<file path="src/rtl/centroid_pkg.sv">
// Shared width helpers and divider-sequencer state encoding for the banded
// centroid tracker.
package centroid_pkg;

    function automatic int x_w(input int img_w);
        return $clog2(img_w);
    endfunction

    function automatic int cnt_w(input int img_w, input int band_h);
        return $clog2(band_h * img_w + 1);
    endfunction

    function automatic int sumx_w(input int img_w, input int band_h);
        return cnt_w(img_w, band_h) + x_w(img_w);
    endfunction

    typedef enum logic [1:0] {
        ST_IDLE,
        ST_LOAD,
        ST_DIV,
        ST_COMMIT
    } div_state_e;

endpackage

</file>
<file path="src/rtl/calc_centroid_bands_seq_divider.sv">
// Unsigned restoring divider, one quotient bit per cycle, N_W cycles per
// division; done pulses the cycle after the last quotient bit lands.
module seq_divider #(
    parameter int N_W = 10,
    parameter int D_W = 6
) (
    input  logic           clk,
    input  logic           rst,
    input  logic           start,
    input  logic [N_W-1:0] numer,
    input  logic [D_W-1:0] denom,
    output logic [N_W-1:0] quotient,
    output logic           done
);
    localparam int CW = $clog2(N_W + 1);

    logic [N_W-1:0] quot_q, quot_d;
    logic [D_W-1:0] rem_q, rem_d;
    logic [D_W-1:0] den_q, den_d;
    logic [CW-1:0]  cnt_q, cnt_d;
    logic           busy_q, busy_d;
    logic           zero_q, zero_d;
    logic           done_q, done_d;
    logic [D_W:0]   rem_sh;

    always_comb begin
        quot_d = quot_q;
        rem_d  = rem_q;
        den_d  = den_q;
        cnt_d  = cnt_q;
        busy_d = busy_q;
        zero_d = zero_q;
        done_d = 1'b0;
        rem_sh = {rem_q, quot_q[N_W-1]};
        if (!busy_q) begin
            if (start) begin
                quot_d = numer;
                rem_d  = '0;
                den_d  = denom;
                zero_d = (denom == '0);
                cnt_d  = CW'(N_W);
                busy_d = 1'b1;
            end
        end else begin
            // Trial subtract: keep the difference only when it does not borrow.
            if (rem_sh >= {1'b0, den_q}) begin
                rem_d  = D_W'(rem_sh - {1'b0, den_q});
                quot_d = {quot_q[N_W-2:0], 1'b1};
            end else begin
                rem_d  = D_W'(rem_sh);
                quot_d = {quot_q[N_W-2:0], 1'b0};
            end
            cnt_d = cnt_q - CW'(1);
            if (cnt_q == CW'(1)) begin
                busy_d = 1'b0;
                done_d = 1'b1;
            end
        end
    end

    always_ff @(posedge clk or posedge rst) begin
        if (rst) begin
            quot_q <= '0;
            rem_q  <= '0;
            den_q  <= '0;
            cnt_q  <= '0;
            busy_q <= 1'b0;
            zero_q <= 1'b0;
            done_q <= 1'b0;
        end else begin
            quot_q <= quot_d;
            rem_q  <= rem_d;
            den_q  <= den_d;
            cnt_q  <= cnt_d;
            busy_q <= busy_d;
            zero_q <= zero_d;
            done_q <= done_d;
        end
    end

    assign quotient = zero_q ? '0 : quot_q;
    assign done     = done_q;

endmodule

</file>
<file path="src/rtl/calc_centroid_bands.sv">
// Per-band white-pixel centroid tracker: accumulates x sums/counts in stacked
// bottom bands, snapshots at frame end and divides band by band off-line.
module calc_centroid_bands
    import centroid_pkg::*;
#(
    parameter int IMG_W      = 640,
    parameter int IMG_H      = 480,
    parameter int PIX_W      = 4,
    parameter int NUM_BANDS  = 4,
    parameter int BAND_H     = 32,
    parameter int THRESHOLD  = 0,
    parameter int MIN_PIXELS = 16,
    localparam int X_W       = x_w(IMG_W)
) (
    input  logic                       clk,
    input  logic                       rst,
    input  logic                       in_ready,
    input  logic                       sof,
    input  logic [PIX_W-1:0]           pixel_in,
    output logic [NUM_BANDS*X_W-1:0]   centroid_x,
    output logic [NUM_BANDS-1:0]       band_valid,
    output logic [NUM_BANDS-1:0]       band_lost,
    output logic                       results_valid,
    output logic                       busy,
    output logic                       overrun
);
    localparam int CNT_W     = cnt_w(IMG_W, BAND_H);
    localparam int SUMX_W    = sumx_w(IMG_W, BAND_H);
    localparam int Y_W       = $clog2(IMG_H);
    localparam int ROI_START = IMG_H - NUM_BANDS * BAND_H;
    localparam int BI_W      = (NUM_BANDS > 1) ? $clog2(NUM_BANDS) : 1;
    localparam int BR_W      = (BAND_H > 1) ? $clog2(BAND_H) : 1;
    localparam int DC_W      = (SUMX_W > 1) ? $clog2(SUMX_W) : 1;
    localparam logic [X_W-1:0] LAST_X = X_W'(IMG_W - 1);
    localparam logic [Y_W-1:0] LAST_Y = Y_W'(IMG_H - 1);

    function automatic logic [X_W-1:0] sat_x(input logic [SUMX_W-1:0] q);
        if (q > SUMX_W'(IMG_W - 1)) return LAST_X;
        return q[X_W-1:0];
    endfunction

    logic [X_W-1:0]    x_q, x_d, cur_x;
    logic [Y_W-1:0]    y_q, y_d, cur_y, y_nx;
    logic              in_roi_q, in_roi_d, cur_in_roi;
    logic [BI_W-1:0]   band_q, band_d, cur_band;
    logic [BR_W-1:0]   brow_q, brow_d, cur_brow;
    logic              white, frame_end;

    logic [SUMX_W-1:0] sum_q[NUM_BANDS], sum_d[NUM_BANDS];
    logic [CNT_W-1:0]  cnt_q[NUM_BANDS], cnt_d[NUM_BANDS];
    logic [SUMX_W-1:0] snap_sum_q[NUM_BANDS], snap_sum_d[NUM_BANDS];
    logic [CNT_W-1:0]  snap_cnt_q[NUM_BANDS], snap_cnt_d[NUM_BANDS];
    logic [X_W-1:0]    stage_q[NUM_BANDS], stage_d[NUM_BANDS];

    div_state_e        state_q, state_d;
    logic [BI_W-1:0]   div_band_q, div_band_d;
    logic [BI_W-1:0]   res_idx_q, res_idx_d;
    logic [DC_W-1:0]   div_cnt_q, div_cnt_d;

    logic [NUM_BANDS*X_W-1:0] centroid_q, centroid_d;
    logic [NUM_BANDS-1:0]     band_valid_q, band_valid_d;
    logic [NUM_BANDS-1:0]     band_lost_q, band_lost_d;
    logic                     results_valid_q, results_valid_d;
    logic                     overrun_q, overrun_d;

    logic              div_start, div_done, lost;
    logic [SUMX_W-1:0] div_numer, div_quot;
    logic [CNT_W-1:0]  div_denom;

    // Pixel stage: raster position, band tracking and live accumulation.
    always_comb begin
        cur_x      = sof ? '0 : x_q;
        cur_y      = sof ? '0 : y_q;
        cur_in_roi = sof ? (ROI_START == 0) : in_roi_q;
        cur_band   = sof ? BI_W'(NUM_BANDS - 1) : band_q;
        cur_brow   = sof ? '0 : brow_q;
        white      = pixel_in > PIX_W'(THRESHOLD);
        frame_end  = in_ready && (cur_x == LAST_X) && (cur_y == LAST_Y);
        x_d        = x_q;
        y_d        = y_q;
        y_nx       = '0;
        in_roi_d   = in_roi_q;
        band_d     = band_q;
        brow_d     = brow_q;
        overrun_d  = 1'b0;
        for (int b = 0; b < NUM_BANDS; b++) begin
            sum_d[b]      = sum_q[b];
            cnt_d[b]      = cnt_q[b];
            snap_sum_d[b] = snap_sum_q[b];
            snap_cnt_d[b] = snap_cnt_q[b];
        end
        if (in_ready) begin
            x_d      = cur_x + X_W'(1);
            y_d      = cur_y;
            in_roi_d = cur_in_roi;
            band_d   = cur_band;
            brow_d   = cur_brow;
            if (cur_x == LAST_X) begin
                x_d  = '0;
                y_nx = (cur_y == LAST_Y) ? '0 : cur_y + Y_W'(1);
                y_d  = y_nx;
                // Band index counts down as rows descend, top band first.
                if (y_nx == Y_W'(ROI_START)) begin
                    in_roi_d = 1'b1;
                    band_d   = BI_W'(NUM_BANDS - 1);
                    brow_d   = '0;
                end else if (y_nx == '0) begin
                    in_roi_d = 1'b0;
                end else if (cur_in_roi) begin
                    if (cur_brow == BR_W'(BAND_H - 1)) begin
                        brow_d = '0;
                        band_d = cur_band - BI_W'(1);
                    end else begin
                        brow_d = cur_brow + BR_W'(1);
                    end
                end
            end
            if (sof) begin
                for (int b = 0; b < NUM_BANDS; b++) begin
                    sum_d[b] = '0;
                    cnt_d[b] = '0;
                end
            end
            if (white && cur_in_roi) begin
                sum_d[cur_band] = sum_d[cur_band] + SUMX_W'(cur_x);
                cnt_d[cur_band] = cnt_d[cur_band] + CNT_W'(1);
            end
            if (frame_end) begin
                overrun_d = (state_q != ST_IDLE);
                for (int b = 0; b < NUM_BANDS; b++) begin
                    if (state_q == ST_IDLE) begin
                        snap_sum_d[b] = sum_d[b];
                        snap_cnt_d[b] = cnt_d[b];
                    end
                    sum_d[b] = '0;
                    cnt_d[b] = '0;
                end
            end
        end
    end

    // Divide stage: one shared divider walks the snapshot band by band.
    always_comb begin
        state_d         = state_q;
        div_band_d      = div_band_q;
        res_idx_d       = res_idx_q;
        div_cnt_d       = div_cnt_q;
        centroid_d      = centroid_q;
        band_valid_d    = band_valid_q;
        band_lost_d     = band_lost_q;
        results_valid_d = 1'b0;
        div_start       = 1'b0;
        div_numer       = snap_sum_q[div_band_q];
        div_denom       = snap_cnt_q[div_band_q];
        lost            = 1'b0;
        for (int b = 0; b < NUM_BANDS; b++) stage_d[b] = stage_q[b];
        if (div_done) begin
            stage_d[res_idx_q] = sat_x(div_quot);
            res_idx_d          = res_idx_q + BI_W'(1);
        end
        case (state_q)
            ST_IDLE: begin
                if (frame_end) begin
                    state_d    = ST_LOAD;
                    div_band_d = '0;
                    res_idx_d  = '0;
                end
            end
            ST_LOAD: begin
                div_start = 1'b1;
                div_cnt_d = '0;
                state_d   = ST_DIV;
            end
            ST_DIV: begin
                if (div_cnt_q == DC_W'(SUMX_W - 1)) begin
                    if (div_band_q == BI_W'(NUM_BANDS - 1)) begin
                        state_d = ST_COMMIT;
                    end else begin
                        div_band_d = div_band_q + BI_W'(1);
                        state_d    = ST_LOAD;
                    end
                end else begin
                    div_cnt_d = div_cnt_q + DC_W'(1);
                end
            end
            default: begin
                // Last band's quotient arrives this cycle via stage_d.
                for (int b = 0; b < NUM_BANDS; b++) begin
                    lost                      = snap_cnt_q[b] < CNT_W'(MIN_PIXELS);
                    centroid_d[b*X_W +: X_W]  = lost ? '0 : stage_d[b];
                    band_valid_d[b]           = !lost;
                    band_lost_d[b]            = lost;
                end
                results_valid_d = 1'b1;
                state_d         = ST_IDLE;
            end
        endcase
    end

    seq_divider #(
        .N_W (SUMX_W),
        .D_W (CNT_W)
    ) u_div (
        .clk      (clk),
        .rst      (rst),
        .start    (div_start),
        .numer    (div_numer),
        .denom    (div_denom),
        .quotient (div_quot),
        .done     (div_done)
    );

    always_ff @(posedge clk or posedge rst) begin
        if (rst) begin
            x_q             <= '0;
            y_q             <= '0;
            in_roi_q        <= (ROI_START == 0);
            band_q          <= BI_W'(NUM_BANDS - 1);
            brow_q          <= '0;
            state_q         <= ST_IDLE;
            div_band_q      <= '0;
            res_idx_q       <= '0;
            div_cnt_q       <= '0;
            centroid_q      <= '0;
            band_valid_q    <= '0;
            band_lost_q     <= '1;
            results_valid_q <= 1'b0;
            overrun_q       <= 1'b0;
            for (int b = 0; b < NUM_BANDS; b++) begin
                sum_q[b]      <= '0;
                cnt_q[b]      <= '0;
                snap_sum_q[b] <= '0;
                snap_cnt_q[b] <= '0;
                stage_q[b]    <= '0;
            end
        end else begin
            x_q             <= x_d;
            y_q             <= y_d;
            in_roi_q        <= in_roi_d;
            band_q          <= band_d;
            brow_q          <= brow_d;
            state_q         <= state_d;
            div_band_q      <= div_band_d;
            res_idx_q       <= res_idx_d;
            div_cnt_q       <= div_cnt_d;
            centroid_q      <= centroid_d;
            band_valid_q    <= band_valid_d;
            band_lost_q     <= band_lost_d;
            results_valid_q <= results_valid_d;
            overrun_q       <= overrun_d;
            for (int b = 0; b < NUM_BANDS; b++) begin
                sum_q[b]      <= sum_d[b];
                cnt_q[b]      <= cnt_d[b];
                snap_sum_q[b] <= snap_sum_d[b];
                snap_cnt_q[b] <= snap_cnt_d[b];
                stage_q[b]    <= stage_d[b];
            end
        end
    end

    assign centroid_x    = centroid_q;
    assign band_valid    = band_valid_q;
    assign band_lost     = band_lost_q;
    assign results_valid = results_valid_q;
    assign overrun       = overrun_q;
    assign busy          = (state_q != ST_IDLE);

endmodule

</file>
<file path="config.mk">
export PLATFORM = ihp-sg13g2
export DESIGN_NAME = calc_centroid_bands
export DESIGN_NICKNAME = d
export VERILOG_FILES = /design/src/rtl/centroid_pkg.sv /design/src/rtl/calc_centroid_bands_seq_divider.sv /design/src/rtl/calc_centroid_bands.sv
export SDC_FILE = /design/constraint.sdc
export NUM_CORES = 1
export LEC_CHECK = 0
export ABC_AREA = 1
export BUFFER_PORTS_ARGS = -buffer_cell sg13g2_buf_2
export CAP_MARGIN = 20
export CORE_UTILIZATION = 62
export CTS_CLUSTER_DIAMETER = 60
export DETAILED_ROUTE_END_ITERATION = 8
export PLACE_DENSITY = 0.85
export SYNTH_ARGS = -nofsm -noshare
export SYNTH_HDL_FRONTEND = slang
export SYNTH_SLANG_ARGS = --single-unit
</file>
<file path="constraint.sdc">
create_clock -name clk -period 11.55 [get_ports clk]
set_input_delay 1.155 -clock clk [delete_from_list [all_inputs] [get_ports clk]]
set_output_delay 1.155 -clock clk [all_outputs]
set_load 0.02 [all_outputs]
</file>
# == Yosys cells after proc, flatten, opt, wreduce, memory -nomap -nowiden ==
# Index checks and enable logic that the tools add are counted.
# totals
out_inout_bits,51
wordCells,194
reg_bits,511
inputBits,8
# op_classes
muxes,91
n_bitwise,4
eq_ne,13
n_reduce_logical,22
order_cmp,12
addsub,11
# ops
cell,n
$mux W100,4
$mux W60,4
$mux W25,8
$mux W15,8
$bmux W25 S2,2
$bwmux W100,1
$mux W10,10
$bmux W15 S2,2
$bwmux W60,1
$lt A15 B5 Y1 const B,4
$demux W25 S2,1
$mux W5,9
$bwmux W40,1
$mux W40,1
$demux W15 S2,1
$mux W2,15
$mux W9,3
$add A25 B10 Y25,1
$gt A25 B10 Y1 const B,1
$demux W10 S2,1
$eq A9 B9 Y1 const B,2
$ge A16 B15 Y1,1
$mux W1,16
$add A15 B1 Y15 const B,1
other kinds (31),55

# == Depth between registers and ports, before layout ==
# Gate-level depths: netlist (run 1).
# depth
ltp_word,9
depth_mapped,27
ltp_nobuf,26

# == By module ==
# A second synthesis (run 1) with hierarchy kept.
# unflattened
cells_unflattened,3280
area_unflattened_um2,48720.5
# modules_own_cells
mod,instances,cells_per_inst,area_each_um2
calc_centroid_bands,1,2846,42433.7
seq_divider,1,434,6286.8

# == Worst setup path before layout (run 1) ==
# No wires, ideal clock.
# synth_timing
path_kind,input to register
startpoint,input sof
endpoint,register snap_sum_q[48] (netlist bit)
t_required_ns,11.432
n_path_buf,12
arrival_ns,3.026
setup_ns,0.118
path_stages,21
setup_slack_ns,8.406
cell_sequence,buf_8 -> buf_8 -> buf_8 -> buf_8 -> buf_8 -> buf_4 -> buf_4 -> buf_8 -> buf_4 -> nor3_1 -> o21ai_1 -> nor3_1 -> nand4_1 -> buf_4 -> nor3_2 -> buf_8 -> nand4_1 -> buf_2 -> nand3_1 -> nand3_1 -> nand2_1
# synth_via
elab_chain_len,8
# synth_lines
item,line,source
start: declaration,calc_centroid_bands.sv:18,"input logic sof,"
$mux W100 / $mux W2 (equally long branches),"calc_centroid_bands.sv:118, calc_centroid_bands.sv:75",
$mux W100 / $not A2 Y3 (equally long branches),"calc_centroid_bands.sv:92, calc_centroid_bands.sv:125",
"$bmux W25 S2, or another cell as far along",calc_centroid_bands.sv:125,sum_d[cur_band] = sum_d[cur_band] + SUMX_W'(cur_x);
$mux W25 (implied by the code) / $logic_and A1 B1 Y1 (equally long branches),calc_centroid_bands.sv:125,
$mux W25 (implied by the code),calc_centroid_bands.sv:125,
$add A25 B10 Y25 / $demux W25 S2 (equally long branches),calc_centroid_bands.sv:125,
$bwmux W100,calc_centroid_bands.sv:125,
$mux W100,calc_centroid_bands.sv:124,if (white && cur_in_roi) begin
end signal: indexed assignment,calc_centroid_bands.sv:254,snap_sum_q[b] <= snap_sum_d[b];
end: declaration,calc_centroid_bands.sv:51,"logic [SUMX_W-1:0] snap_sum_q[NUM_BANDS], snap_sum_d[NUM_BANDS];"
# Parallel ways exist; a longest one is shown, timed or not. The select of a mux whose other input is x is not followed.
# A chain may end at the register's enable or synchronous reset.

# == Worst setup path in the final report (run 1) ==
# layout_timing
startpoint,input sof
endpoint,register snap_sum_q[24] (netlist bit)
# The elaborated chain is that of the path after synthesis.

==> metrics.md, run 1 <==
| Metric | Value |
|---|---|
| Vias per inst | `7.01` |
| Syn Inst Count | `3235` |
| Seq cells post-synth | `511` |
| Fillcell total | `3324` |
| Layout cell share with drive strength beyond 1 | `5.69%` |
| # hold bufs at CTS | `0` |
| Outcome | `complete, but fails checks` |
| Crit path largest cell delay | `0.41 ns` |
| Die area | `99000 um^2` |
| RR Endpoint | `snap_sum_q[24]$_DFFE_PP0P_` |
| Worst slew margin | `between 70% and 80%` |
| DR WL/cell | `29.2 um` |
| Worst setup EP type | `register` |
| R2R setup slack | `7.96 ns` |
| DPL Wire Length | `76.8 mm` |
| Vias in the first global route | `23604` |
| Hold Vio Cnt, Final | `0` |
| GPL Wtd Cong | `approximately 0.53` |
| Final setup vio count | `0` |
| Vias after detailed routing | `between 20000 and 25000` |
| Total GRT Usage | `13.4%` |
| Root buf cell | `buf_16` |
| Routed Antenna Nets | `0` |
| Global route overflow | `0` |
| Seq/Total Area, Yosys | `51.6%` |
| Min-delay src | `cnt_q[37]$_DFFE_PP0P_` |
| Antenna diode count | `0` |
| Total CTS buffers | `85` |
| RSZ-0062 raised after global routing | `no` |
| Setup crit start kind | `input pin` |
| Max-fanout violation count | `1` |
| Core area | `77100 um^2` |
| Starting DRT DRC Count | `roughly 2100` |
| Area delta synth->final | `11.4%` |
| Setup repair bufs after CTS | `0` |
| Arr. time, crit path | `4.77 ns` |
| Remaining DRCs | `0` |
| Tap cells | `0` |
| Port-buffer cells | `58` |
| Final Worst Setup Slack | `6.98 ns` |
| Pins Over Slew Limit | `0` |
| Slowest library cell on the worst path | `nand4_1` |
| Worst Hold Class | `reg -> reg` |
| FP Rows | `73` |
| Worst Skew | `0.0115 ns` |
| Pre-CTS WS | `6.83 ns` |
| Clock-pin slew on the worst setup and hold paths | `around 0.02 ns` |
| Die Ht | `315 um` |
| Worst EP required | `11.75 ns` |
| Metal2 Resource Use GR | `34.2%` |
| First-pass DRT Iterations | `5` |
| Worst R2R Path Depth | `21` |
| Synth warn | `1` |
| Skew-Pair Late Insertion Delay | `approximately 0.33 ns` |
| WL final | `103 mm` |
| CP Max Fanout | `8` |
| Worst R2R Start | `band_q[0]$_DFFE_PP1P_` |
| IO Pins | `59` |
| Syn_nets | `3243` |
| Maximum Capacitance Violations | `0` |
| Synth Cell Area | `between 40000 and 50000 um^2` |
| Initial antenna violation count | `0` |
| Crit path kind | `in -> reg` |
| Failing checks | `fanout limit` |
| Top post-synthesis cells by area | `dfrbpq_1, o21ai_1, nand2_1` |
| Post-synth top area cell | `dfrbpq_1` |
| Clk sinks | `511` |
| NumNets Final | `roughly 3500` |
| Quantity of gates resized following cts | `0` |
| Starting density of the core | `62.9%` |
| Highest clock rate | `219 MHz` |
| Global-route wire length before repair | `161 mm` |
| Library cells used by synthesis | `37` |
| Area share of the largest cell type after synthesis | `between 50% and 60%` |
| Syn avg cell area | `approximately 15 um^2` |
| Power per cell area | `80.9 nW/um^2` |
| Largest net degree at the start of global routing | `17` |
| Period utilization | `39.5%` |
| CTS H-tree depth | `4` |
| Max VDD drop | `between 1.5 and 2 mV` |
| Busiest layer in global routing | `Metal2` |
| Lkg Pwr | `1820 nW` |
| Most used cell, CP | `nand3_1` |
| Metal3 GRT Util | `19.5%` |
| Setup TNS | `0 ns` |
| CTS Buffer Depth | `3` |
| CTS tree | `built` |
| GR Layer Usage Metal4 | `1.36%` |
| Hold depth | `2` |
| Hold EP | `cnt_q[37]$_DFFE_PP0P_` |
| Die W | `315 um` |
| Worst-Margin Slew | `~0.57 ns` |
| Min cycle time layout | `~4.6 ns` |
-- per-stage QoR --
step	total power [mW]	utilization (%)	hold slack [ns]	instance area, um^2	std cells
2_1_floorplan	2.59	-	0.266	48500	3235
3_3_place_gp	2.56	64.2	0.275	49500	3426
3_5_place_dp	2.57	64.2	0.281	49500	3426
4_1_cts	4.37	70.1	0.287	54000	3535
5_1_grt	4.45	70.1	0.302	54000	3535
6_report	4.37	70.1	0.288	54000	3535
-- critical path: cells and delay by family --
kind,cells,cell delay (ns)
AND/OR/NAND/NOR,17,2.26
buffers and inverters,7,1.21
AO/OA/AOI/OAI,1,0.11
-- layer usage --
layer	share of wire, %	wire [um]	vias to the layer above
Metal1	-	-	11669
Metal2	48	49600	11539
Metal3	41	42600	1556
Metal4	11	10900	27
Metal5	0.10	107	-
-- Yosys cell counts, drive strengths merged --
master / n
a21o: 25
a21oi: 217
a221oi: 11
a22oi: 87
and2: 21
and3: 4
buf: 227
dfrbpq: 511
inv: 300
mux2: 37
nand2: 644
nand2b: 39
nand3: 146
nand3b: 15
nand4: 12
nor2: 189
nor2b: 96
nor3: 66
nor4: 19
o21ai: 512
or2: 1
or4: 1
xnor2: 41
xor2: 14
-- where the power goes --
group	switching, mW	internal, mW
registers	0.00811	2.40
clock network	0.572	1.25
logic	0.102	0.0395
total	0.683	3.69
-- worst max path at each step --
| stage | start | endpoint | slack (ns) | depth (start not counted) |
|---|---|---|---|---|
| after global placement | sof | snap_sum_q[49]$_DFFE_PP0P_ | 6.98 | 25 |
| after global routing | sof | snap_sum_q[24]$_DFFE_PP0P_ | 6.69 | 25 |
| after floorplan | rst | band_lost[0]$_DFFE_PP1N_ | 1.61 | 1 |
| after detailed placement | sof | sum_q[24]$_DFFE_PP0P_ | 6.83 | 25 |
| after CTS | sof | snap_sum_q[24]$_DFFE_PP0P_ | 7.17 | 25 |
| final | sof | snap_sum_q[24]$_DFFE_PP0P_ | 6.98 | 25 |
-- cell usage in the layout (no fill, tap or decap), drive strengths merged, types with 19 or more instances in the layout --
master,count
mux2,37
xnor2,41
nand2,644
nand2b,39
a22oi,87
nor2b,96
dfrbpq,511
inv,309
nor4,19
o21ai,512
nor2,189
buf,518
and2,21
a21o,25
a21oi,217
nor3,66
nand3,146
-- cells by family after synthesis --
kind of cell | count (synthesis) | share of synthesized area (%)
AOI/OAI and AO/OA | 852 | 16.6
xor gates and xnor gates | 55 | 1.65
buffers and inverters | 527 | 7.91
DFF | 511 | 51.6
muxes | 37 | 1.38
and+or+nand+nor | 1253 | 20.8
-- cell type report --
class                   instances  area (um^2)  share of cell area, %
flip-flops and latches        511        25000                   46.3
multi-input cells            2197        19600                   36.3
clock buffers                 100         4490                   8.31
repair buffers                418         3140                   5.81
inverters                     300         1670                   3.10
clock inverters                 9         72.6                  0.134
-- state kept, by name, indices dropped and copies added (netlist names), 4 cells and up --
| signal | flops |
|---|---|
| snap_sum_q | 100 |
| sum_q | 100 |
| cnt_q | 60 |
| snap_cnt_q | 60 |
| centroid_x | 40 |
| stage_q | 40 |
| u_div.quot_q | 25 |
| u_div.den_q | 15 |
| u_div.rem_q | 15 |
| x_q | 10 |
| y_q | 9 |
| brow_q | 5 |
| div_cnt_q | 5 |
| u_div.cnt_q | 5 |
| band_lost | 4 |
| band_valid | 4 |
(Power assumes the default switching activity.)
==> run 2: changes to the inputs <==
--- a/config.mk
+++ b/config.mk
@@ -5,7 +5,7 @@
 export SDC_FILE = /design/constraint.sdc
 export NUM_CORES = 1
 export LEC_CHECK = 0
-export ABC_AREA = 1
+export ABC_AREA = 0
 export BUFFER_PORTS_ARGS = -buffer_cell sg13g2_buf_2
 export CAP_MARGIN = 20
 export CORE_UTILIZATION = 62
==> constraint.sdc (replaced) <==
create_clock -name clk -period 4.43 [get_ports clk]
set_input_delay 0.443 -clock clk [delete_from_list [all_inputs] [get_ports clk]]
set_output_delay 0.443 -clock clk [all_outputs]
set_load 0.02 [all_outputs]
==> metrics.md, run 2 <==
| Metric | Value |
|---|---|
| Outcome | `complete, but fails checks` |
| Failing checks | `fanout limit` |
| DR WL/cell | `33.9 um` |
| CTS Buffer Depth | `3` |
| Largest regs | `snap_sum_q x100, sum_q x100` |
| Worst setup EP type | `register` |
| Layout cell share with drive strength beyond 1 | `6.17%` |
| Min-delay src | `snap_sum_q[25]$_DFFE_PP0P_` |
| Metal2 wire length | `50.3 mm` |
| Initial antenna violation count | `1` |
| Final Util | `a little over two thirds` |
| Maximum Capacitance Violations | `0` |
| IO Pins | `59` |
| Largest net degree at the start of global routing | `17` |
| CTS tree | `built` |
| Tap cells | `0` |
| Post-synth top area cell | `dfrbpq_1` |
| Antenna diode count | `0` |
| Seq/Total Area, Yosys | `51.9%` |
| Root buf cell | `buf_16` |
| Area share of the largest cell type after synthesis | `51.9%` |
| Die W | `314 um` |
| Core area | `76800 um^2` |
| Lkg Pwr | `approximately 1900 nW` |
| Global route overflow | `0` |
| Worst Hold Class | `reg -> reg` |
| Remaining DRCs | `0` |
| Pins Over Slew Limit | `0` |
| GPL Wtd Cong | `around 0.5` |
| Worst EP required | `about 4.6 ns` |
| Synth Cell Area | `48300 um^2` |
| CTS H-tree depth | `4` |
| Quantity of gates resized following cts | `0` |
| Metal3 WL post-DR | `41.7 mm` |
| Most frequent cells in the layout | `dfrbpq_1, o21ai_1, nand2_1` |
| Post-synth top cells | `dfrbpq_1, o21ai_1, nand2_1` |
| # hold bufs at CTS | `0` |
| Worst Skew | `0.0138 ns` |
| FP Rows | `73` |
| Multiplexer area fraction after synthesis | `8.46%` |
| Post-route design area | `approximately 53000 um^2` |
| Max-fanout violation count | `1` |
| Routed wl Metal4 | `between 9 and 10 mm` |
| Worst slew margin | `75.6%` |
| Total CTS buffers | `84` |
| Highest clock rate | `301 MHz` |
| Library cells used by synthesis | `37` |
| Arr. time, crit path | `3.52 ns` |
| First-pass DRT Iterations | `5` |
| Vias per inst | `7.51` |
| Routed Antenna Nets | `0` |
| Post-synthesis xor/xnor area fraction | `2.68%` |
| Fillcell total | `3147` |
| Synth warn | `1` |
| Port-buffer cells | `58` |
| Starting DRT DRC Count | `1965` |
| NumNets Final | `2983` |
| Seq cells post-synth | `511` |
| Die area | `98600 um^2` |
| Setup TNS | `0 ns` |
| Syn avg cell area | `17.3 um^2` |
| Vias after detailed routing | `22500` |
| Compound-cell area share of the yosys netlist | `about 14%` |
| Placed Area | `48800 um^2` |
| Setup repair bufs after CTS | `0` |
| Die Ht | `314 um` |
| Crit path kind | `reg -> reg` |
| Skew-Pair Late Insertion Delay | `approximately 0.33 ns` |
| Clock-pin slew on the worst setup and hold paths | `0.02 ns` |
| Period utilization | `between 70% and 80%` |
| Setup crit start kind | `register` |
| Top post-synthesis cells by area | `dfrbpq_1, o21ai_1, mux4_1` |
| Commonest non-fill, non-tap cell in the layout | `dfrbpq_1` |
| Total power | `11.2 mW` |
| CP Max Fanout | `8` |
| Vias in the first global route | `roughly 22000` |
| Starting density of the core | `a little over three fifths` |
| Worst R2R Start | `band_q[1]$_DFFE_PP1P_` |
| Area of the multi-input gates | `roughly 20000 um^2` |
| Power per cell area | `about 210 nW/um^2` |
| Cell with the most instances after synthesis | `dfrbpq_1` |
| Syn Inst Count | `2792` |
| Max VDD drop | `3.51 mV` |
| Worst-Margin Slew | `0.611 ns` |
| Simple-gate area share of the yosys netlist | `16.2%` |
| Syn_nets | `2800` |
| WL final | `102 mm` |
| Global-route wire length before repair | `157 mm` |
| Min cycle time layout | `3.32 ns` |
| Area delta synth->final | `10.6%` |
| Total GRT Usage | `13.3%` |
| Clk sinks | `511` |
| Final setup vio count | `0` |
| DPL Wire Length | `72.9 mm` |
| Hold Vio Cnt, Final | `0` |
| Seq. cell area | `around 25000 um^2` |
| Largest family of logic cells by synthesized area | `simple AND/OR/NAND/NOR gates` |
| Main synth FF type | `dfrbpq_1` |
| RSZ-0062 raised after global routing | `no` |
| Worst setup path start | `band_q[1]$_DFFE_PP1P_` |
[run 2: cell types whose count changed after synthesis, moves of 89 or more]
cell and delta:
inv_1 -151, nand2_1 -264, o21ai_1 -91, nand3_1 -91, and3_1 +93, buf_1 +89
[run 2: where the power goes]
| part | total [mW] | internal [mW] | switching, mW |
|---|---|---|---|
| Combinational | 0.171 | 0.0338 | 0.137 |
| Sequential | 6.25 | 6.25 | 0.00795 |
| Clock | 4.75 | 3.26 | 1.49 |
[run 2: worst max-delay path, cell delays in order (launching register included)]
cell and delay (ns):
dfrbpq_1 0.30, buf_1 0.29, buf_1 0.36, mux4_1 0.25, nand2_1 0.15, nor4_2 0.32, nand4_1 0.28, or2_1 0.23
nor3_2 0.17, nor2b_2 0.20, nand2_2 0.11, xor2_1 0.12, nor2_2 0.21, a21oi_2 0.12, a21oi_2 0.08
[run 2: path summary, 6_finish.rpt]
kind / end / depth (start not counted) / slack (ns)
worst min-delay path: snap_sum_q[25]$_DFFE_PP0P_ / 2 / 0.28
worst min register to register: snap_sum_q[25]$_DFFE_PP0P_ / 2 / 0.28
max in group asynchronous: sum_q[75]$_DFFE_PP0P_ / 7 / 2.73
worst max register to register: snap_cnt_q[44]$_DFFE_PP0P_ / 14 / 1.11
min in group asynchronous: snap_sum_q[73]$_DFFE_PP0P_ / 3 / 0.50
worst max-delay path: snap_cnt_q[44]$_DFFE_PP0P_ / 14 / 1.11
[run 2: logic make-up (layout without fill, tap and decap cells)]
family,count (synthesis),count (layout)
XOR/XNOR,89,89
buffers and inverters,437,642
AND/OR/NAND/NOR,893,893
flip-flops,511,511
multiplexers,137,137
AO/OA/AOI/OAI,725,725
[run 2: stage by stage]
step                      hold slack [ns]  std cells  setup slack [ns]
after global placement              0.270       2889              1.17
final                               0.280       2997              1.11
after detailed placement            0.277       2889              1.05
after CTS                           0.279       2997              1.20
after floorplan                     0.261       2792              1.59
after global routing                0.273       2997             0.867
[run 2: final cells by class]
cell class,count,share of cell area (%)
sequential,511,46.9
multi-input combinational,1844,37.6
clock buffer,100,8.46
timing repair buffer,396,5.59
inverter,138,1.42
clock inverter,8,0.0918
[run 2: metal layers]
metal   track usage [%]  up-vias  part of all wire (%)
Metal4             1.22       35                   9.1
Metal2             34.4    10677                    50
Metal3             19.2     1311                    41
Metal5           0.0735        -                  0.30
Metal1                -    10477                     -
==> run 3: changes to the inputs <==
--- a/config.mk
+++ b/config.mk
@@ -8,10 +8,10 @@
 export ABC_AREA = 0
 export BUFFER_PORTS_ARGS = -buffer_cell sg13g2_buf_2
 export CAP_MARGIN = 20
-export CORE_UTILIZATION = 62
+export CORE_UTILIZATION = 56
 export CTS_CLUSTER_DIAMETER = 60
 export DETAILED_ROUTE_END_ITERATION = 8
-export PLACE_DENSITY = 0.85
+export PLACE_DENSITY = 0.81
 export SYNTH_ARGS = -nofsm -noshare
 export SYNTH_HDL_FRONTEND = slang
 export SYNTH_SLANG_ARGS = --single-unit
==> constraint.sdc (replaced) <==
create_clock -name clk -period 3.05 [get_ports clk]
set_input_delay 0.305 -clock clk [delete_from_list [all_inputs] [get_ports clk]]
set_output_delay 0.305 -clock clk [all_outputs]
set_load 0.02 [all_outputs]
==> metrics.md, run 3 (synthesis results as in run 2) <==
| Metric | Value |
|---|---|
| Slowest library cell on the worst path | `dfrbpq_1` |
| Die Ht | `329 um` |
| Worst Skew | `0.00725 ns` |
| Total CTS buffers | `85` |
| Worst setup EP type | `register` |
| Hold Vio Cnt, Final | `0` |
| Max-fanout violation count | `1` |
| Core area | `85400 um^2` |
| Final Worst Setup Slack | `roughly 0.14 ns` |
| Failing checks | `fanout limit` |
| Largest net degree at the start of global routing | `17` |
| NumNets Final | `3032` |
| Starting density of the core | `between 50 and 60%` |
| Pins Over Slew Limit | `0` |
| Die W | `329 um` |
| Routed Antenna Nets | `0` |
| Clock-pin slew on the worst setup and hold paths | `approximately 0.020 ns` |
| CTS Buffer Depth | `3` |
| Fillcell total | `roughly 4000` |
| Port-buffer cells | `58` |
| DR WL/cell | `approximately 33 um` |
| Tap cells | `0` |
| RSZ-0062 raised after global routing | `no` |
| Starting DRT DRC Count | `~1700` |
| Worst EP required | `3.25 ns` |
| Metal3 WL post-DR | `~42 mm` |
| Most frequent cells in the layout | `dfrbpq_1, o21ai_1, nand2_1` |
| FP Rows | `between 70 and 80` |
| Maximum Capacitance Violations | `0` |
| Worst slew margin | `between 70% and 80%` |
| Remaining DRCs | `0` |
| GPL Wtd Cong | `approximately 0.51` |
| Final Util | `63.1%` |
| Outcome | `complete, but fails checks` |
| Crit path largest cell delay | `0.29 ns` |
| Skew-Pair Late Insertion Delay | `0.32 ns` |
| Crit path kind | `reg -> reg` |
| IO Pins | `59` |
| Arr. time, crit path | `3.11 ns` |
| Vias after detailed routing | `22276` |
| Worst Hold Class | `in -> reg` |
| First-pass DRT Iterations | `5` |
| DPL Wire Length | `73.6 mm` |
| Total power | `16.3 mW` |
| Initial antenna violation count | `0` |
| # hold bufs at CTS | `0` |
| Vias in the first global route | `~22000` |
| Largest regs | `snap_sum_q x100, sum_q x100` |
| Lkg Pwr | `around 2400 nW` |
| Antenna diode count | `0` |
| Clk sinks | `511` |
| Commonest non-fill, non-tap cell in the layout | `dfrbpq_1` |
| Setup crit start kind | `register` |
| Global-route wire length before repair | `155 mm` |
| Die area | `around 110000 um^2` |
| Vias per inst | `7.31` |
| Area delta synth->final | `11.7%` |
| Power per cell area | `303 nW/um^2` |
| Min cycle time layout | `2.91 ns` |
| Layout cell share with drive strength beyond 1 | `6.83%` |
| Period utilization | `95.3%` |
| CP Max Fanout | `8` |
| CTS H-tree depth | `4` |
| CTS tree | `built` |
| Total GRT Usage | `11.9%` |
| Global route overflow | `0` |
| Worst-Margin Slew | `0.604 ns` |
| Pre-CTS WS | `0.175 ns` |
| WL final | `~100 mm` |
| Setup TNS | `0 ns` |
| Root buf cell | `buf_16` |
| Highest clock rate | `344 MHz` |
| Routed wl Metal4 | `7.10 mm` |
| Worst path cell trace | `buf_2, buf_1, mux4_1, nand2_1, nor4_2, nand4_1, or2_1, nor3_2, nor2b_2, nand2_2, xor2_1, nor2_2, a21oi_2, a21oi_2` |
| Metal2 wire length | `50.4 mm` |
| Final setup vio count | `0` |
| Max VDD drop | `6.84 mV` |
| Most used cell, CP | `a21oi_2` |
## run 3: report_power, final
part	switching (mW)	internal (mW)
registers	0.0105	9.07
clock network	2.17	4.81
logic	0.202	0.0546
## run 3: worst paths after layout
path | cells past startpoint | slack, ns | endpoint | from
max | 14 | 0.14 | snap_cnt_q[59]$_DFFE_PP0P_ | band_q[0]$_DFFE_PP1P_
max reg2reg | 14 | 0.14 | snap_cnt_q[59]$_DFFE_PP0P_ | band_q[0]$_DFFE_PP1P_
min in group asynchronous | 3 | 0.42 | band_valid[3]$_DFFE_PP0N_ | rst
min reg2reg | 2 | 0.28 | snap_sum_q[6]$_DFFE_PP0P_ | snap_sum_q[6]$_DFFE_PP0P_
min | 4 | 0.25 | x_q[6]$_DFFE_PP0P_ | sof
max in group asynchronous | 6 | 1.78 | cnt_q[48]$_DFFE_PP0P_ | rst
## run 3: area by class of cell
class | count | area [um^2] | area share [%]
multi-input combinational | 1844 | 20100 | 37.2
timing repair buffer | 444 | 3430 | 6.37
sequential | 511 | 25000 | 46.4
inverter | 138 | 757 | 1.40
clock inverter | 8 | 45.4 | 0.0841
clock buffer | 102 | 4580 | 8.50
## run 3: per-stage QoR
| step | hold slack, ns | area (um^2) | std cells |
|---|---|---|---|
| after floorplan | 0.261 | 48300 | 2792 |
| after global placement | 0.272 | 49200 | 2932 |
| after detailed placement | 0.276 | 49200 | 2932 |
| after CTS | 0.211 | 53900 | 3042 |
| after global routing | 0.232 | 53900 | 3047 |
| final | 0.255 | 53900 | 3047 |
## run 3: timing repair
item | in CTS | in global routing
resized for setup | 0 | 0
setup endpoints to repair | 0 | 11
setup buffers | 0 | 5
## run 3: metal layers
layer | vias up | track usage, % | share of wire [%]
Metal3 | 1113 | 17.8 | 42
Metal1 | 10569 | - | -
Metal4 | 19 | 0.432 | 7.1
Metal5 | - | 0 | 0.10
Metal2 | 10575 | 30.4 | 50
## run 3: critical path, delay by kind of cell (launching register included)
| family | cells | cell delay (ns) |
|---|---|---|
| and+or+nand+nor | 8 | 1.52 |
| muxes | 1 | 0.20 |
| DFF | 1 | 0.29 |
| AOI/OAI and AO/OA | 2 | 0.21 |
| buffers and inverters | 2 | 0.47 |
| xor gates and xnor gates | 1 | 0.11 |
